$ cat src/rtl/imem_loader_pkg.sv
// ============================================================================
// imem_loader_pkg
// Shared state encoding and default sizing for the instruction-memory loader.
// Revision: 1.0
// ============================================================================
`default_nettype none

package imem_loader_pkg;

    localparam int C_ADDR_W_DEFAULT  = 6;
    localparam int C_TIMEOUT_DEFAULT = 1024;

    typedef enum logic [2:0] {
        LDR_IDLE  = 3'd0,
        LDR_LEN   = 3'd1,
        LDR_DATA  = 3'd2,
        LDR_CHECK = 3'd3,
        LDR_DONE  = 3'd4,
        LDR_ERR   = 3'd5
    } ldr_state_t;

endpackage

`default_nettype wire

$ cat src/rtl/imem_word_packer.sv
// ============================================================================
// imem_word_packer
// Assembles four little-endian bytes into a 32-bit word, pulsing word_valid
// combinationally with the fourth byte.
// Revision: 1.0
// ============================================================================
`default_nettype none

module imem_word_packer
    import imem_loader_pkg::*;
(
    input  logic        clk,
    input  logic        rst,
    input  logic        clear,
    input  logic        byte_valid,
    input  logic [7:0]  byte_data,
    output logic        word_valid,
    output logic [31:0] word_data
);

    logic [1:0]  r_idx;
    logic [23:0] r_low;

    always_ff @(posedge clk) begin
        if (!rst || clear) begin
            r_idx <= '0;
            r_low <= '0;
        end else if (byte_valid) begin
            r_idx <= r_idx + 2'd1;
            case (r_idx)
                2'd0:    r_low[7:0]   <= byte_data;
                2'd1:    r_low[15:8]  <= byte_data;
                2'd2:    r_low[23:16] <= byte_data;
                default: r_low        <= '0;
            endcase
        end
    end

    // Top byte bypasses the register so the loader can write the word on the next edge.
    assign word_valid = byte_valid && !clear && (r_idx == 2'd3);
    assign word_data  = {byte_data, r_low};

endmodule

`default_nettype wire

$ cat src/rtl/imem_loader.sv
// ============================================================================
// imem_loader
// Byte-stream loader for instruction memory: length, words, XOR checksum.
// Holds the CPU until a complete, verified image has been written.
// Revision: 1.0
// ============================================================================
`default_nettype none

module imem_loader
    import imem_loader_pkg::*;
#(
    parameter int ADDR_W  = C_ADDR_W_DEFAULT,
    parameter int TIMEOUT = C_TIMEOUT_DEFAULT
) (
    input  logic              clk,
    input  logic              rst,
    input  logic              start,
    input  logic              rx_valid,
    input  logic [7:0]        rx_data,
    output logic              rx_ready,
    output logic              mem_we,
    output logic [ADDR_W-1:0] mem_addr,
    output logic [31:0]       mem_wdata,
    output logic              cpu_hold,
    output logic              done,
    output logic              error,
    output logic [ADDR_W:0]   words_loaded
);

    localparam int DEPTH = 1 << ADDR_W;
    localparam int CNT_W = (TIMEOUT > 1) ? $clog2(TIMEOUT) : 1;
    localparam logic [CNT_W-1:0]  C_IDLE_LAST = (TIMEOUT > 0) ? CNT_W'(TIMEOUT - 1) : '0;
    localparam logic [CNT_W-1:0]  C_IDLE_ONE  = CNT_W'(1);
    localparam logic [ADDR_W:0]   C_DEPTH     = (ADDR_W + 1)'(DEPTH);
    localparam logic [ADDR_W:0]   C_WL_ONE    = (ADDR_W + 1)'(1);

    ldr_state_t        r_state;
    logic [ADDR_W:0]   r_num;
    logic [7:0]        r_chk;
    logic [CNT_W-1:0]  r_idle;

    logic              w_accept;
    logic              w_arm;
    logic              w_loading;
    logic              w_timeout;
    logic              w_word_valid;
    logic [31:0]       w_word;
    logic [ADDR_W:0]   w_wl_next;

    assign w_accept  = rx_valid && rx_ready;
    assign w_arm     = start && (r_state == LDR_IDLE || r_state == LDR_DONE || r_state == LDR_ERR);
    assign w_loading = (r_state == LDR_LEN) || (r_state == LDR_DATA) || (r_state == LDR_CHECK);
    assign w_timeout = (TIMEOUT != 0) && w_loading && !w_accept && (r_idle == C_IDLE_LAST);
    assign w_wl_next = words_loaded + C_WL_ONE;

    imem_word_packer u_packer (
        .clk        (clk),
        .rst        (rst),
        .clear      (w_arm || w_timeout),
        .byte_valid (w_accept && (r_state == LDR_DATA)),
        .byte_data  (rx_data),
        .word_valid (w_word_valid),
        .word_data  (w_word)
    );

    always_ff @(posedge clk) begin
        if (!rst) begin
            r_state      <= LDR_IDLE;
            r_num        <= '0;
            r_chk        <= '0;
            r_idle       <= '0;
            rx_ready     <= 1'b0;
            mem_we       <= 1'b0;
            mem_addr     <= '0;
            mem_wdata    <= '0;
            cpu_hold     <= 1'b1;
            done         <= 1'b0;
            error        <= 1'b0;
            words_loaded <= '0;
        end else begin
            mem_we <= 1'b0;
            if (w_loading) begin
                r_idle <= w_accept ? '0 : r_idle + C_IDLE_ONE;
            end

            if (w_timeout) begin
                r_state  <= LDR_ERR;
                error    <= 1'b1;
                rx_ready <= 1'b0;
            end else begin
                case (r_state)
                    LDR_IDLE, LDR_DONE, LDR_ERR: begin
                        if (start) begin
                            r_state      <= LDR_LEN;
                            rx_ready     <= 1'b1;
                            done         <= 1'b0;
                            error        <= 1'b0;
                            cpu_hold     <= 1'b1;
                            words_loaded <= '0;
                            r_chk        <= '0;
                            r_idle       <= '0;
                            mem_addr     <= '0;
                        end
                    end
                    LDR_LEN: begin
                        if (w_accept) begin
                            if (int'(rx_data) > DEPTH) begin
                                r_state  <= LDR_ERR;
                                error    <= 1'b1;
                                rx_ready <= 1'b0;
                            end else begin
                                r_num   <= (rx_data == 8'd0) ? C_DEPTH : (ADDR_W + 1)'(rx_data);
                                r_state <= LDR_DATA;
                            end
                        end
                    end
                    LDR_DATA: begin
                        if (w_accept) begin
                            r_chk <= r_chk ^ rx_data;
                            if (w_word_valid) begin
                                mem_we       <= 1'b1;
                                mem_wdata    <= w_word;
                                mem_addr     <= words_loaded[ADDR_W-1:0];
                                words_loaded <= w_wl_next;
                                if (w_wl_next == r_num) begin
                                    r_state <= LDR_CHECK;
                                end
                            end
                        end
                    end
                    LDR_CHECK: begin
                        if (w_accept) begin
                            rx_ready <= 1'b0;
                            if (rx_data == r_chk) begin
                                r_state  <= LDR_DONE;
                                done     <= 1'b1;
                                cpu_hold <= 1'b0;
                            end else begin
                                r_state <= LDR_ERR;
                                error   <= 1'b1;
                            end
                        end
                    end
                    default: begin
                        r_state  <= LDR_IDLE;
                        rx_ready <= 1'b0;
                    end
                endcase
            end
        end
    end

endmodule

`default_nettype wire

$ cat config.mk
export PLATFORM = ihp-sg13g2
export DESIGN_NAME = imem_loader
export DESIGN_NICKNAME = d
export VERILOG_FILES = /design/src/rtl/imem_loader_pkg.sv /design/src/rtl/imem_word_packer.sv /design/src/rtl/imem_loader.sv
export SDC_FILE = /design/constraint.sdc
export NUM_CORES = 1
export LEC_CHECK = 0
export BUFFER_PORTS_ARGS = -buffer_cell sg13g2_buf_4
export CORE_MARGIN = 25
export CORE_UTILIZATION = 59
export CTS_CLUSTER_DIAMETER = 30
export DETAILED_ROUTE_END_ITERATION = 16
export PLACE_DENSITY = 0.82
export SLEW_MARGIN = 10
export SYNTH_ARGS = -nofsm -noshare
export SYNTH_HDL_FRONTEND = slang
export SYNTH_SLANG_ARGS = --single-unit
$ cat constraint.sdc
create_clock -name clk -period 1.6 [get_ports clk]
set_clock_uncertainty 0.15 [all_clocks]
set_input_delay 0.24 -clock clk [delete_from_list [all_inputs] [get_ports clk]]
set_output_delay 0.24 -clock clk [all_outputs]
set_load 0.1 [all_outputs]
# Yosys cells after proc, flatten, opt, wreduce, memory -nomap -nowiden
# Cells that the tools add are included.
[word_totals]
wordCells = 146
output_inout_bits = 50
regBits = 104
input_bits = 12
[classes]
n_eq_ne = 27
add_sub_neg = 3
mux = 49
n_lt_le_gt_ge = 1
n_bitwise = 9
n_reduce_logical = 40
[op_table]
columns = ["operator", "n"]
rows = [
  ["8-bit one-hot mux with 2 select lines", 4],
  ["10-bit 2-to-1 mux", 5],
  ["7-bit 2-to-1 mux", 4],
  ["3-bit 2-to-1 mux", 8],
  ["6-bit 2-to-1 mux", 3],
  ["6-bit AND reduction", 3],
  ["1-bit 2-to-1 mux", 16],
  ["8-bit 2-to-1 mux", 2],
  ["3-bit != test (second input constant)", 5],
  ["5-bit AND reduction", 3],
  ["7-bit one-hot mux with 2 select lines", 1],
  ["3-bit one-hot mux with 4 select lines", 1],
  ["6-bit one-hot mux with 2 select lines", 1],
  ["4-bit AND reduction", 3],
  ["10-bit by 1-bit adder with 10-bit output (second input constant)", 1],
  ["10-bit equality test (second input constant)", 1],
  ["3-bit by 2-bit != test with 1-bit output (second input constant)", 3],
  ["8-bit equality test", 1],
  ["8-bit by 7-bit > comparator with 1-bit output (second input constant)", 1],
  ["8-bit zero test", 1],
  ["2-bit by 1-bit != test with 1-bit output (second input constant)", 4],
  ["2-bit != test (second input constant)", 4],
  ["1-bit NOT", 8],
  ["2-bit OR reduction", 4],
  ["22 further kinds", 42],
]

# Depth between registers and ports, before layout
# Gate-level depths: netlist (run 1).
[depth]
ltp_word = 13
ltp_mapped = 9
ltp_nobuf = 5

# Modules after synthesis
# A second synthesis (run 1) with hierarchy kept.
[hier_totals]
hier_cells = 582
hier_area_um2 = 9410.8
[by_module_without_submodules]
columns = ["module", "n_inst", "cells_each", "area_per_inst_um2"]
rows = [
  ["imem_loader", 1, 468, 7273.4],
  ["imem_word_packer", 1, 114, 2137.4],
]

# Worst setup path before layout (run 1)
# No wires, ideal clock.
[synth_timing]
path_type = "register to register"
startpoint = "register rx_ready"
endpoint = "register words_loaded[1]"
path_stages_with_launch = 8
required_time_ns = 1.324
path_slack_ns = -0.013
setup_ns = 0.126
arrival_time_ns = 1.337
path_cell_list = "dfrbpq_1 > nand2_1 > nor3_2 > and3_1 > buf_2 > buf_4 > nand3b_1 > a21oi_1"
[synth_between]
elab_chain_len = 10
elab_cells_between_ends = 13
cone_classes = "eq/ne: 2; bitwise: 1; reduce/logical: 10"
[synth_lines]
columns = ["item", "line_no", "source"]
rows = [
  ["start: declaration", "imem_loader.sv:20", "output logic rx_ready,"],
  ["start signal: assignment", "imem_loader.sv:72", "rx_ready <= 1'b0;"],
  ["start signal: assignment", "imem_loader.sv:89", "rx_ready <= 1'b0;"],
  ["start signal: assignment", "imem_loader.sv:95", "rx_ready <= 1'b1;"],
  ["1-bit logical AND *", "imem_loader.sv:50", "assign w_accept = rx_valid && rx_ready;"],
  ["1-bit zero test", "imem_loader.sv:53", "assign w_timeout = (TIMEOUT != 0) && w_loading && !w_accept && (r_idle == C_IDLE_LAST);"],
  ["1-bit logical AND (2 in a row)", "imem_loader.sv:53", ""],
  ["1-bit logical OR", "imem_loader.sv:59", ".clear (w_arm || w_timeout),"],
  ["1-bit zero test", "imem_word_packer.sv:40", "assign word_valid = byte_valid && !clear && (r_idx == 2'd3);"],
  ["1-bit logical AND (2 in a row)", "imem_word_packer.sv:40", ""],
  ["2-bit by 1-bit != test with 1-bit output (no source line)", "--", ""],
  ["5-bit AND reduction (no source line) *", "--", ""],
  ["end signal: assignment", "imem_loader.sv:124", "words_loaded <= w_wl_next;"],
  ["end: declaration", "imem_loader.sv:27", "output logic [ADDR_W:0] words_loaded"],
]
# Every way passes the cells marked *; elsewhere a longest branch is shown, timed or not.
# A chain may end at the register's enable or synchronous reset.

# Final worst setup path (run 1)
[layout_timing]
startpoint = "input rx_data[7]"
endpoint = "register r_num[0]"
[layout_between]
elab_chain_len = 3
elab_cells_between_ends = 5
cone_classes = "order compare: 1; mux: 1; bitwise: 1; reduce/logical: 2"
[layout_lines]
columns = ["item", "line_no", "source"]
rows = [
  ["start: declaration", "imem_loader.sv:19", "input logic [7:0] rx_data,"],
  ["8-bit by 7-bit > comparator with 1-bit output", "imem_loader.sv:107", "if (int'(rx_data) > DEPTH) begin"],
  ["1-bit NOT (no source line)", "--", ""],
  ["4-bit AND reduction (no source line)", "--", ""],
  ["end signal: assignment", "imem_loader.sv:112", "r_num <= (rx_data == 8'd0) ? C_DEPTH : (ADDR_W + 1)'(rx_data);"],
  ["end: declaration", "imem_loader.sv:38", "logic [ADDR_W:0] r_num;"],
]
# Parallel ways exist; a longest one is shown, timed or not.

==> metrics.md, run 1 <==
| Metric | Value |
|---|---|
| Combinational family with the most area after synthesis | `simple AND/OR/NAND/NOR gates` |
| Starting Density | `0.612` |
| Post-route setup slack | `110 ps` |
| Compound-Gate Fraction of Synth Area | `0.139` |
| Num CTS Buffers | `17` |
| Clock Sinks | `104` |
| Pins over their fanout limit | `1` |
| Synth area leaders | `dfrbpq_1 52%, nand2_1 8.3%, a21oi_1 7.3%, o21ai_1 2.9%, nor2_1 2.5%` |
| Synthesized flop and latch total | `104` |
| Mapped Avg Cell Area | `16.4 sq um` |
| Core Util, Final | `0.753` |
| Hold slack | `87.0 ps` |
| I/O Buffers | `61` |
| Unrepaired setup endpoints after global routing | `no` |
| Finished Cell Area | `0.0120 sq mm` |
| Most frequent cell after synthesis | `nand2_1` |
| Worst-path fanout max | `7` |
| PwrDens | `438 mW/mm^2` |
| Root Buffer | `buf_4` |
| Worst vdd ir | `9950 uV` |
| Post-synthesis sequential area ratio | `0.522` |
| Status | `finished with violations` |
| Storage cell area | `0.00510 sq mm` |
| Routed wire length | `19600 um` |
| Fillers | `680` |
| Hold Vio Cnt, Final | `0` |
| Wirelength per Cell | `24.2 um` |
| Final setup vio count | `0` |
| WP data required | `1670 ps` |
| Pre-CTS setup slack | `-24.0 ps` |
| WHS Endpoint | `done$_SDFFE_PN0P_` |
| Number of synthesis warnings | `1` |
| Worst-Skew Late Latency | `340 ps` |
| Rel. slew slack | `0.852` |
| Synth-to-layout area growth | `23.0%` |
| Worst R2R Path Depth | `8` |
| DRC viols | `0` |
| Die width | `179 um` |
| CP Cell Sequence | `dlygate4sd3_1 -> buf_4 -> nor4_1 -> a21oi_1 -> nor3_2 -> buf_1 -> nand2_1 -> a21oi_1` |
| Final net count | `809` |
| Cells after DPL | `768` |
| Syn Inst Count | `593` |
| ANT nets after route | `0` |
| GPL Wtd Cong | `0.534` |
| WP data arrival | `1560 ps` |
| Worst setup path class | `in2reg` |
| Largest net degree at the start of global routing | `17` |
| Vias after detailed routing | `4697` |
| Final Critical Period | `1490 ps` |
| LEAKAGE | `0.317 uW` |
| HP Class | `in2reg` |
| Initial DRC count | `250` |
| Post-route clock period utilization | `0.931` |
| Multi-input gate area | `0.00403 sq mm` |
| Pins over their slew limit | `0` |
| Critical-path top delay cell | `dlygate4sd3_1` |
| Max Clk Rate | `671 MHz` |
| Hpwl dp | `15000 um` |
| Vias/cell | `5.80` |
| # H-tree levels | `4` |
| First-pass GRT wire length | `31300 um` |
| Die extent in y | `179 um` |
| Placed Area | `0.0113 sq mm` |
| # diodes | `0` |
| Most common cell on crit path | `a21oi_1` |
| Gr usage total | `0.0859` |
| Commonest cells in the netlist | `111 x nand2_1, 104 x dfrbpq_1, 78 x a21oi_1` |
| GRT Residual Overflow | `0` |
| CP Launch Type | `input pin` |
| Antenna violations before repair | `0` |
| Ports | `62` |
| Max-Cap Viols | `0` |
| Post-synthesis mux area share | `0.00744` |
| Simple-gate portion of the synthesized area | `0.244` |
| Worst Tran Pin Value | `370 ps` |
| Post-synthesis xor/xnor area fraction | `0.0223` |
| Failing checks | `fanout limit` |
| Top_reg_cell synth | `dfrbpq_1` |
| Vias in the first global route | `4721` |
| Capturing point of the worst reg2reg path | `r_idle[4]$_SDFF_PN0_` |
| Crit end category | `register` |
| Yosys top cell area share | `0.522` |
| Cell row count | `33` |
| R2r startpoint | `r_state[1]$_SDFFE_PP0P_` |
| CTS tree | `built` |
| Core area | `0.0159 sq mm` |
| Hold path start | `rx_valid` |
| Largest stage delay, worst path | `380 ps` |
| Cells on Worst Hold Path | `5` |
| Max Buffers Root-to-Sink | `2` |
| Share of cells above drive strength 1 | `0.152` |
| Synthesized cell area | `0.00975 sq mm` |
| Final std cells w/o fill | `810` |
| Cell taking the most area after synthesis | `dfrbpq_1` |
| R2R Setup Slk | `130 ps` |
| Well Taps | `0` |
| Die area | `0.0319 sq mm` |
| Distinct cells, synth | `37` |
| Drt first pass iters | `5` |
| CTS clk-pin slew, worst paths | `40 ps` |
## report_power, final
| group | switching (uW) | internal, uW |
|---|---|---|
| Sequential | 8.76 | 3520 |
| Combinational | 159 | 81.5 |
| Clock | 666 | 820 |
| Total | 834 | 4420 |
## cells by family after synthesis
kind of cell | Yosys count
AO/OA/AOI/OAI | 139
XOR/XNOR | 15
buffers and inverters | 63
flip-flops | 104
multiplexers | 4
other | 1
AND/OR/NAND/NOR | 267
## through the flow
| stage | total power (uW) | TNS (ps) |
|---|---|---|
| after global routing | 5400 | 0 |
| after floorplan | 3740 | 0 |
| after CTS | 5270 | 0 |
| after detailed placement | 3790 | -32.4 |
| after global placement | 3780 | 0 |
| final | 5260 | 0 |
## worst max-delay path by stage
| stage | endpoint | startpoint |
|---|---|---|
| final | r_num[0]$_SDFFE_PN0P_ | rx_data[7] |
| after global routing | r_num[6]$_SDFFE_PN0P_ | rx_data[7] |
| after CTS | mem_addr[1]$_SDFFE_PN0P_ | r_state[2]$_SDFFE_PN0P_ |
| after detailed placement | mem_addr[1]$_SDFFE_PN0P_ | rx_valid |
| after global placement | mem_addr[2]$_SDFFE_PN0P_ | rx_valid |
| after floorplan | r_state[0]$_SDFFE_PN0P_ | words_loaded[3]$_SDFFE_PN0P_ |
## worst max-delay path, delay by kind of cell
kind | cells | cell delay, ps
buf+inv | 3 | 660
compound gates | 2 | 250
simple gates | 3 | 410
## cell usage in the layout (no fill, tap or decap), drive strengths merged
cell	count
dlygate4sd3	9
and2	9
a21oi	88
and4	4
buf	151
inv	17
nand4	6
mux2	4
nand2	111
dfrbpq	104
or2	4
xnor2	11
a22oi	17
nor2b	20
xor2	4
nor2	35
or3	1
a221oi	2
nor3	10
nand2b	17
a21o	1
nor4	5
nand3b	18
nand3	25
tiehi	104
and3	2
o21ai	31
## sequential cells by signal, indices dropped and copies added, names as in the netlist, 2 cells and up
| name | count |
|---|---|
| u_packer.r_low | 24 |
| mem_wdata | 32 |
| r_chk | 8 |
| u_packer.r_idx | 2 |
| r_state | 3 |
| r_num | 7 |
| words_loaded | 7 |
| r_idle | 10 |
| mem_addr | 6 |
## area by class of cell
class | count | area share
flip-flops and latches | 104 | 0.425
multi-input cells | 425 | 0.336
repair buffers | 136 | 0.132
tie cells | 104 | 0.0629
clock buffers | 24 | 0.0369
inverters | 9 | 0.00408
clock inverters | 8 | 0.00363
## repair_timing
action | CTS | global route
setup buffers | 0 | 1
hold buffers | 9 | 0
gates resized for setup | 0 | 2
endpoints found under the setup margin | 0 | 6
hold endpoints to repair | 17 | 0
## per-layer routing
metal	track usage	vias to the layer above	routed length, um
Metal1	-	2407	-
Metal2	0.222	2146	10500
Metal3	0.130	138	8330
Metal4	0.00301	6	725
Metal5	0	-	24
Power figures use the tool's default switching activity.
==> inputs of run 2 (changes only) <==
CORE_UTILIZATION = 53   (was 59)
PLACE_DENSITY = 0.78   (was 0.82)
clock period = 1.36 ns   (was 1.6 ns; I/O delays follow)
==> run 2 against run 1 <==
  * The run still ends with fanout limit unresolved
  * Flip-flop and latch count is the same
  * Sequential power is 18% higher
  * Cell count is 4.0% higher
  * Critical path depth is 2 lower
  * Critical endpoint is now r_state[0]$_SDFFE_PN0P_
  * Die area rose by 8.1%
  * Routed wire length grew 1.6%
  * Utilization down 5.2 points
  * First-iteration DRC count up 31%
  * Total power up 18%
  * Clock power is 17% higher
  * Global-route usage shrank 0.71 points
  * Non-clock buffer count rose by 32
==> metrics.md, run 2 (same netlist as run 1, synthesis figures left out) <==
| Metric | Value |
|---|---|
| CP Launch Type | `register` |
| Vias after detailed routing | `4761 (+1.4%)` |
| GRT Residual Overflow | `0 (unchanged)` |
| Rel. slew slack | `0.899 (+0.0464)` |
| Core area | `0.0178 sq mm (+12%)` |
| Clock Sinks | `104 (unchanged)` |
| Fillers | `849 (+25%)` |
| Pins over their fanout limit | `1 (unchanged)` |
| Antenna violations before repair | `0 (unchanged)` |
| R2r startpoint | `r_state[1]$_SDFFE_PP0P_` |
| Worst Tran Pin Value | `254 ps (-116 ps)` |
| Critical path origin | `r_state[1]$_SDFFE_PP0P_` |
| WP data required | `1400 ps (-270 ps)` |
| Routed wire length | `19900 um (+1.6%)` |
| Largest regs | `mem_wdata x32, u_packer.r_low x24, r_idle x10` |
| Hold Vio Cnt, Final | `0 (unchanged)` |
| Num CTS Buffers | `17 (unchanged)` |
| I/O Buffers | `61 (unchanged)` |
| Worst R2R Path Depth | `6 (-2)` |
| Drt first pass iters | `4 (-1)` |
| Vias/cell | `5.65 (-2.5%)` |
| Clock share of power | `0.281 (-0.002)` |
| Starting Density | `0.547 (-0.0658)` |
| Pins over their slew limit | `0 (unchanged)` |
| Capturing point of the worst reg2reg path | `r_state[0]$_SDFFE_PN0P_` |
| DRC viols | `0 (unchanged)` |
| Pre-CTS setup slack | `-42.1 ps (-18.1 ps)` |
| CTS clk-pin slew, worst paths | `40 ps (about the same)` |
| HP Class | `in2reg` |
| Root Buffer | `buf_4` |
| CTS tree | `built` |
| Initial DRC count | `328 (+31%)` |
| First-pass GRT wire length | `31000 um (-0.76%)` |
| Worst-path fanout max | `6 (-1)` |
| Switching part of the total | `0.159 (+0.000812)` |
| Post-route clock period utilization | `0.992` |
| Unrepaired setup endpoints after global routing | `yes` |
| Synth-to-layout area growth | `28.3%` |
| Net Sw Power | `991 uW (+19%)` |
| LEAKAGE | `0.409 uW (+29%)` |
| Status | `finished with violations` |
| Largest net degree at the start of global routing | `17 (unchanged)` |
| Cell row count | `35 (+6.1%)` |
| Final setup vio count | `0 (unchanged)` |
| Die extent in y | `186 um (+4.0%)` |
| Worst vdd ir | `14900 uV (+50%)` |
| Wirelength per Cell | `23.6 um (-2.2%)` |
| Leading cell type in the layout, fill and taps excluded | `nand2_1` |
| Tot Pwr | `6220 uW (+18%)` |
| Crit path to | `r_state[0]$_SDFFE_PN0P_` |
| Max Buffers Root-to-Sink | `2 (unchanged)` |
| Max Clk Rate | `742 MHz` |
| Die area | `0.0345 sq mm (+8.1%)` |
| R2R Setup Slk | `10 ps (-120 ps)` |
| Pint | `5220 uW (+18%)` |
| GPL Wtd Cong | `0.515 (-3.5%)` |
| Seq pwr share | `0.668 (-0.003)` |
| Number of flip-flops in the largest register | `32 (unchanged)` |
| Crit end category | `register` |
| Share of cells above drive strength 1 | `0.190 (+0.0382)` |
| Vias in the first global route | `4664 (-1.2%)` |
| Ports | `62 (unchanged)` |
| Die width | `186 um (+4.0%)` |
| # diodes | `0 (unchanged)` |
| PwrDens | `497 mW/mm^2 (+13%)` |
| Well Taps | `0 (unchanged)` |
| # H-tree levels | `4 (unchanged)` |
| Most frequent cells in the layout | `107 x nand2_1, 104 x tiehi, 95 x dfrbpq_1` |
| Failing checks | `fanout limit` |
| Worst-Skew Late Latency | `340 ps (about the same)` |
| Hpwl dp | `15300 um (+1.9%)` |
| Post-route setup slack | `11.5 ps (-98.8 ps)` |
| Gr usage total | `0.0788 (-0.00709)` |
| Reg with most FFs | `mem_wdata` |
| Gate power share | `0.051 (+0.005)` |
| WP data arrival | `1390 ps (-170 ps)` |
| ANT nets after route | `0 (unchanged)` |
| Max-Cap Viols | `0 (unchanged)` |
| Worst setup path class | `reg2reg` |
| Final net count | `841 (+4.0%)` |
| Final Critical Period | `1350 ps` |
-- run 2: what timing repair did --
action | 4_1_cts | 5_1_grt
endpoints found under the setup margin | 45 | 99
setup buffers | 1 | 11
gates resized for setup | 2 | 39
hold buffers | 10 | 0
hold endpoints to repair | 18 | 0
gates cloned | 0 | 0
pin swaps | 1 | 10
-- run 2: area by class of cell --
class | instances | area, sq um | area share
tie cells | 104 | 755 | 0.0603
repair buffers | 168 | 2040 | 0.163
flip-flops and latches | 104 | 5110 | 0.408
clock inverters | 8 | 43.5 | 0.00348
multi-input cells | 425 | 4080 | 0.326
clock buffers | 24 | 443 | 0.0354
inverters | 9 | 49.0 | 0.00391
-- run 2: metrics by stage --
step | setup TNS [ps] | util | area, sq um | instances | hold slack (ps)
final | 0 | 0.701 | 12500 | 842 | 102
after global routing | -219 | 0.701 | 12500 | 842 | 95.3
after CTS | 0 | 0.688 | 12300 | 831 | 31.9
after detailed placement | -753 | 0.651 | 11600 | 788 | 138
after global placement | -157 | 0.651 | 11600 | 788 | 129
after floorplan | -1.51 | - | 10600 | 696 | 119
-- run 2: power groups by stage --
stage          Combinational (uW)  Clock (uW)  Sequential (uW)
5_1_grt                       344        1910             4150
3_3_place_gp                  261           0             4200
3_5_place_dp                  268           0             4200
6_report                      315        1750             4150
4_1_cts                       289        1780             4150
2_1_floorplan                 188           0             4210
-- run 2: worst max-delay path, cell delays in order, from the launching register on --
cell and delay, ps:
dfrbpq_2 230, nor2b_2 140, nand4_1 130, buf_2 130, nor3_1 140, nand3b_1 140
a221oi_1 140
-- run 2: metal layers --
layer   GRT usage  wire length, um  vias to the layer above
Metal1          -                -                     2467
Metal2      0.213            11000                     2153
Metal3      0.113             8090                      141
Metal4    0.00105              835                        0
Metal5          0                0                        -
-- run 2: how the worst min path moves through the flow --
stage                                    startpoint  cells after the start  slack, ps                         endpoint
floorplan           u_packer.r_low[15]$_SDFFE_PP0P_                      2        120  u_packer.r_low[15]$_SDFFE_PP0P_
global placement    u_packer.r_low[16]$_SDFFE_PP0P_                      2        130  u_packer.r_low[16]$_SDFFE_PP0P_
detailed placement  u_packer.r_low[16]$_SDFFE_PP0P_                      2        140  u_packer.r_low[16]$_SDFFE_PP0P_
CTS                                        rx_valid                      5         30            r_num[6]$_SDFFE_PN0P_
global route                             rx_data[0]                      4        100       mem_wdata[24]$_SDFFE_PN0P_
finish                                     rx_valid                      5        100                done$_SDFFE_PN0P_
==> inputs of run 3 (changes only) <==
CORE_MARGIN = 35   (was 25)
==> run 3 against run 2 <==
  * The flow finishes with violations (fanout limit, setup timing)
  * Register-to-register slack gained 50 ps
  * Flip-flop and latch count did not move
  * Hold slack got worse by 52 ps
  * Critical path type is now in2reg
==> metrics.md, run 3 (same netlist as run 1, synthesis figures left out) <==
| Metric | Value |
|---|---|
| First-pass GRT wire length | `31200 um (+0.44%)` |
| Ports | `62 (unchanged)` |
| Largest net degree at the start of global routing | `17 (unchanged)` |
| Wirelength per Cell | `24.0 um (+1.7%)` |
| Pins over their slew limit | `0 (unchanged)` |
| Antenna violations before repair | `0 (unchanged)` |
| Leading cell type in the layout, fill and taps excluded | `nand2_1` |
| GPL Wtd Cong | `0.503 (-2.3%)` |
| Final std cells w/o fill | `843 (+0.12%)` |
| # diodes | `0 (unchanged)` |
| Hold Vio Cnt, Final | `0 (unchanged)` |
| Vias after detailed routing | `4834 (+1.5%)` |
| Die extent in y | `206 um (+11%)` |
| Fillers | `839 (-1.2%)` |
| CP Launch Type | `input pin` |
| Worst-Skew Late Latency | `340 ps (about the same)` |
| Max Clk Rate | `719 MHz (-3.1%)` |
| Post-route setup slack | `-31.7 ps (-43.2 ps)` |
| Pre-CTS setup slack | `-14.5 ps (+27.6 ps)` |
| Finished Cell Area | `0.0125 sq mm (-0.49%)` |
| Metal2 wire length | `10800 um (-1.5%)` |
| Status | `finished with violations` |
| Final setup vio count | `4 (+4)` |
| Max-Cap Viols | `0 (unchanged)` |
| Rel. slew slack | `0.893 (-0.00571)` |
| Worst vdd ir | `6640 uV (-56%)` |
| Final Critical Period | `1390 ps (+43.2 ps)` |
| WHS Endpoint | `r_num[4]$_SDFFE_PN0P_` |
| R2r startpoint | `r_state[1]$_SDFFE_PP0P_` |
| PwrDens | `498 mW/mm^2 (+0.34%)` |
| Synth-to-layout area growth | `27.7%` |
| Well Taps | `0 (unchanged)` |
| ANT nets after route | `0 (unchanged)` |
| Unrepaired setup endpoints after global routing | `yes` |
| # H-tree levels | `4 (unchanged)` |
| Share of cells above drive strength 1 | `0.190 (-0.000225)` |
| Core area | `0.0179 sq mm (+0.36%)` |
| Clock Sinks | `104 (unchanged)` |
| Pins over their fanout limit | `1 (unchanged)` |
| Worst Tran Pin Value | `268 ps (+14.3 ps)` |
| CP Cell Sequence | `dlygate4sd3_1 -> buf_4 -> nor4_2 -> a21oi_2 -> nor3_2 -> buf_2 -> nand2b_1 -> a21oi_2` |
| CTS tree | `built` |
| Final net count | `842 (+0.12%)` |
| Largest regs | `mem_wdata x32, u_packer.r_low x24, r_idle x10` |
| Largest stage delay, worst path | `390 ps (+160 ps)` |
| LEAKAGE | `0.417 uW (+2.0%)` |
| Cells after DPL | `789 (+0.13%)` |
| GRT Residual Overflow | `0 (unchanged)` |
| Routed wire length | `20300 um (+1.8%)` |
| WP data required | `1430 ps (+30 ps)` |
| Placed Area | `0.0116 sq mm (-0.11%)` |
| Post-route clock period utilization | `1.02 (+0.0318)` |
| Starting Density | `0.545 (-0.00194)` |
| Vias/cell | `5.73 (+1.4%)` |
| DRC viols | `0 (unchanged)` |
| Cell row count | `35 (unchanged)` |
| WP data arrival | `1460 ps (+70 ps)` |
| Worst-path fanout max | `7 (+1)` |
| Vias in the first global route | `4680 (+0.34%)` |
| Die width | `206 um (+11%)` |
| Crit end category | `register` |
| Routed Metal4 length | `1270 um (+52%)` |
| WL Metal3 | `8150 um (+0.83%)` |
| Gr usage total | `0.0623 (-0.0165)` |
| Tot Pwr | `6210 uW (-0.15%)` |
| Initial DRC count | `290 (-12%)` |
| Die area | `0.0423 sq mm (+23%)` |
| CTS clk-pin slew, worst paths | `40 ps (about the same)` |
| R2R Setup Slk | `60 ps (+50 ps)` |
| Capturing point of the worst reg2reg path | `r_num[4]$_SDFFE_PN0P_` |
| Hold path start | `rx_data[4]` |
| Cells on Worst Hold Path | `4 (-1)` |
| Worst R2R Path Depth | `7 (+1)` |
| Hpwl dp | `15700 um (+2.8%)` |
| Number of flip-flops in the largest register | `32 (unchanged)` |
| HP Class | `in2reg` |
| Most frequent cells in the layout | `109 x nand2_1, 104 x tiehi, 93 x dfrbpq_1` |
| Reg with most FFs | `mem_wdata` |
| Max Buffers Root-to-Sink | `2 (unchanged)` |
| Num CTS Buffers | `17 (unchanged)` |
| Worst setup path class | `in2reg` |
| Root Buffer | `buf_4` |
| Failing checks | `fanout limit, setup timing` |
| I/O Buffers | `61 (unchanged)` |
| Most common cell on crit path | `a21oi_2` |
| Critical-path top delay cell | `dlygate4sd3_1` |
| Drt first pass iters | `4 (unchanged)` |
[run 3: final cells by class]
type,instances,area (sq um),share of cell area
clock buffer,24,443,0.0355
clock inverter,8,43.5,0.00350
inverter,9,49.0,0.00393
multi-input combinational,425,4090,0.328
sequential,104,5110,0.411
tie,104,755,0.0606
timing repair buffer,169,1960,0.157
[run 3: report_power, final]
group          total (uW)  switching, uW  internal [uW]
Sequential           4150           8.82           4140
Combinational         316            198            118
Clock                1740            774            964
Total                6210            981           5230
[run 3: per-stage QoR]
stage / hold slack, ps / utilization / TNS (ps)
floorplan: 119 / - / -1.51
CTS: 31.2 / 0.683 / 0
global route: 37.6 / 0.696 / -283
global placement: 132 / 0.648 / 0
detailed placement: 136 / 0.648 / -27.1
finish: 49.9 / 0.696 / -78.0
[run 3: how the worst max path moves through the flow]
stage               cells past startpoint             startpoint                           end
floorplan                               7  rx_ready$_SDFFE_PP0P_  words_loaded[1]$_SDFFE_PN0P_
global placement                        6               rx_valid       r_state[0]$_SDFFE_PN0P_
detailed placement                      8               rx_valid    mem_wdata[12]$_SDFFE_PN0P_
CTS                                     8             rx_data[0]         r_num[0]$_SDFFE_PN0P_
global route                            8             rx_data[7]         r_num[6]$_SDFFE_PN0P_
finish                                  8             rx_data[7]         r_num[4]$_SDFFE_PN0P_
[run 3: worst max-delay path, delay by kind of cell]
kind,cells,cell delay [ps]
AOI/OAI and AO/OA,2,170
buffers and inverters,3,650
and+or+nand+nor,3,450
[run 3: repair_timing]
action                     4_1_cts  5_1_grt
hold endpoints to repair        12        0
hold buffers                     8        0
pin swaps                        1       11
resized for setup                0       27
setup buffers                    1       13
setup endpoints to repair       18       88
[run 3: routing by layer]
layer | up-vias | GRT usage | part of all wire
Metal4 | 2 | 0.00236 | 0.063
Metal5 | - | 0 | 0.0010
Metal3 | 191 | 0.0913 | 0.40
Metal1 | 2477 | - | -
Metal2 | 2164 | 0.163 | 0.53
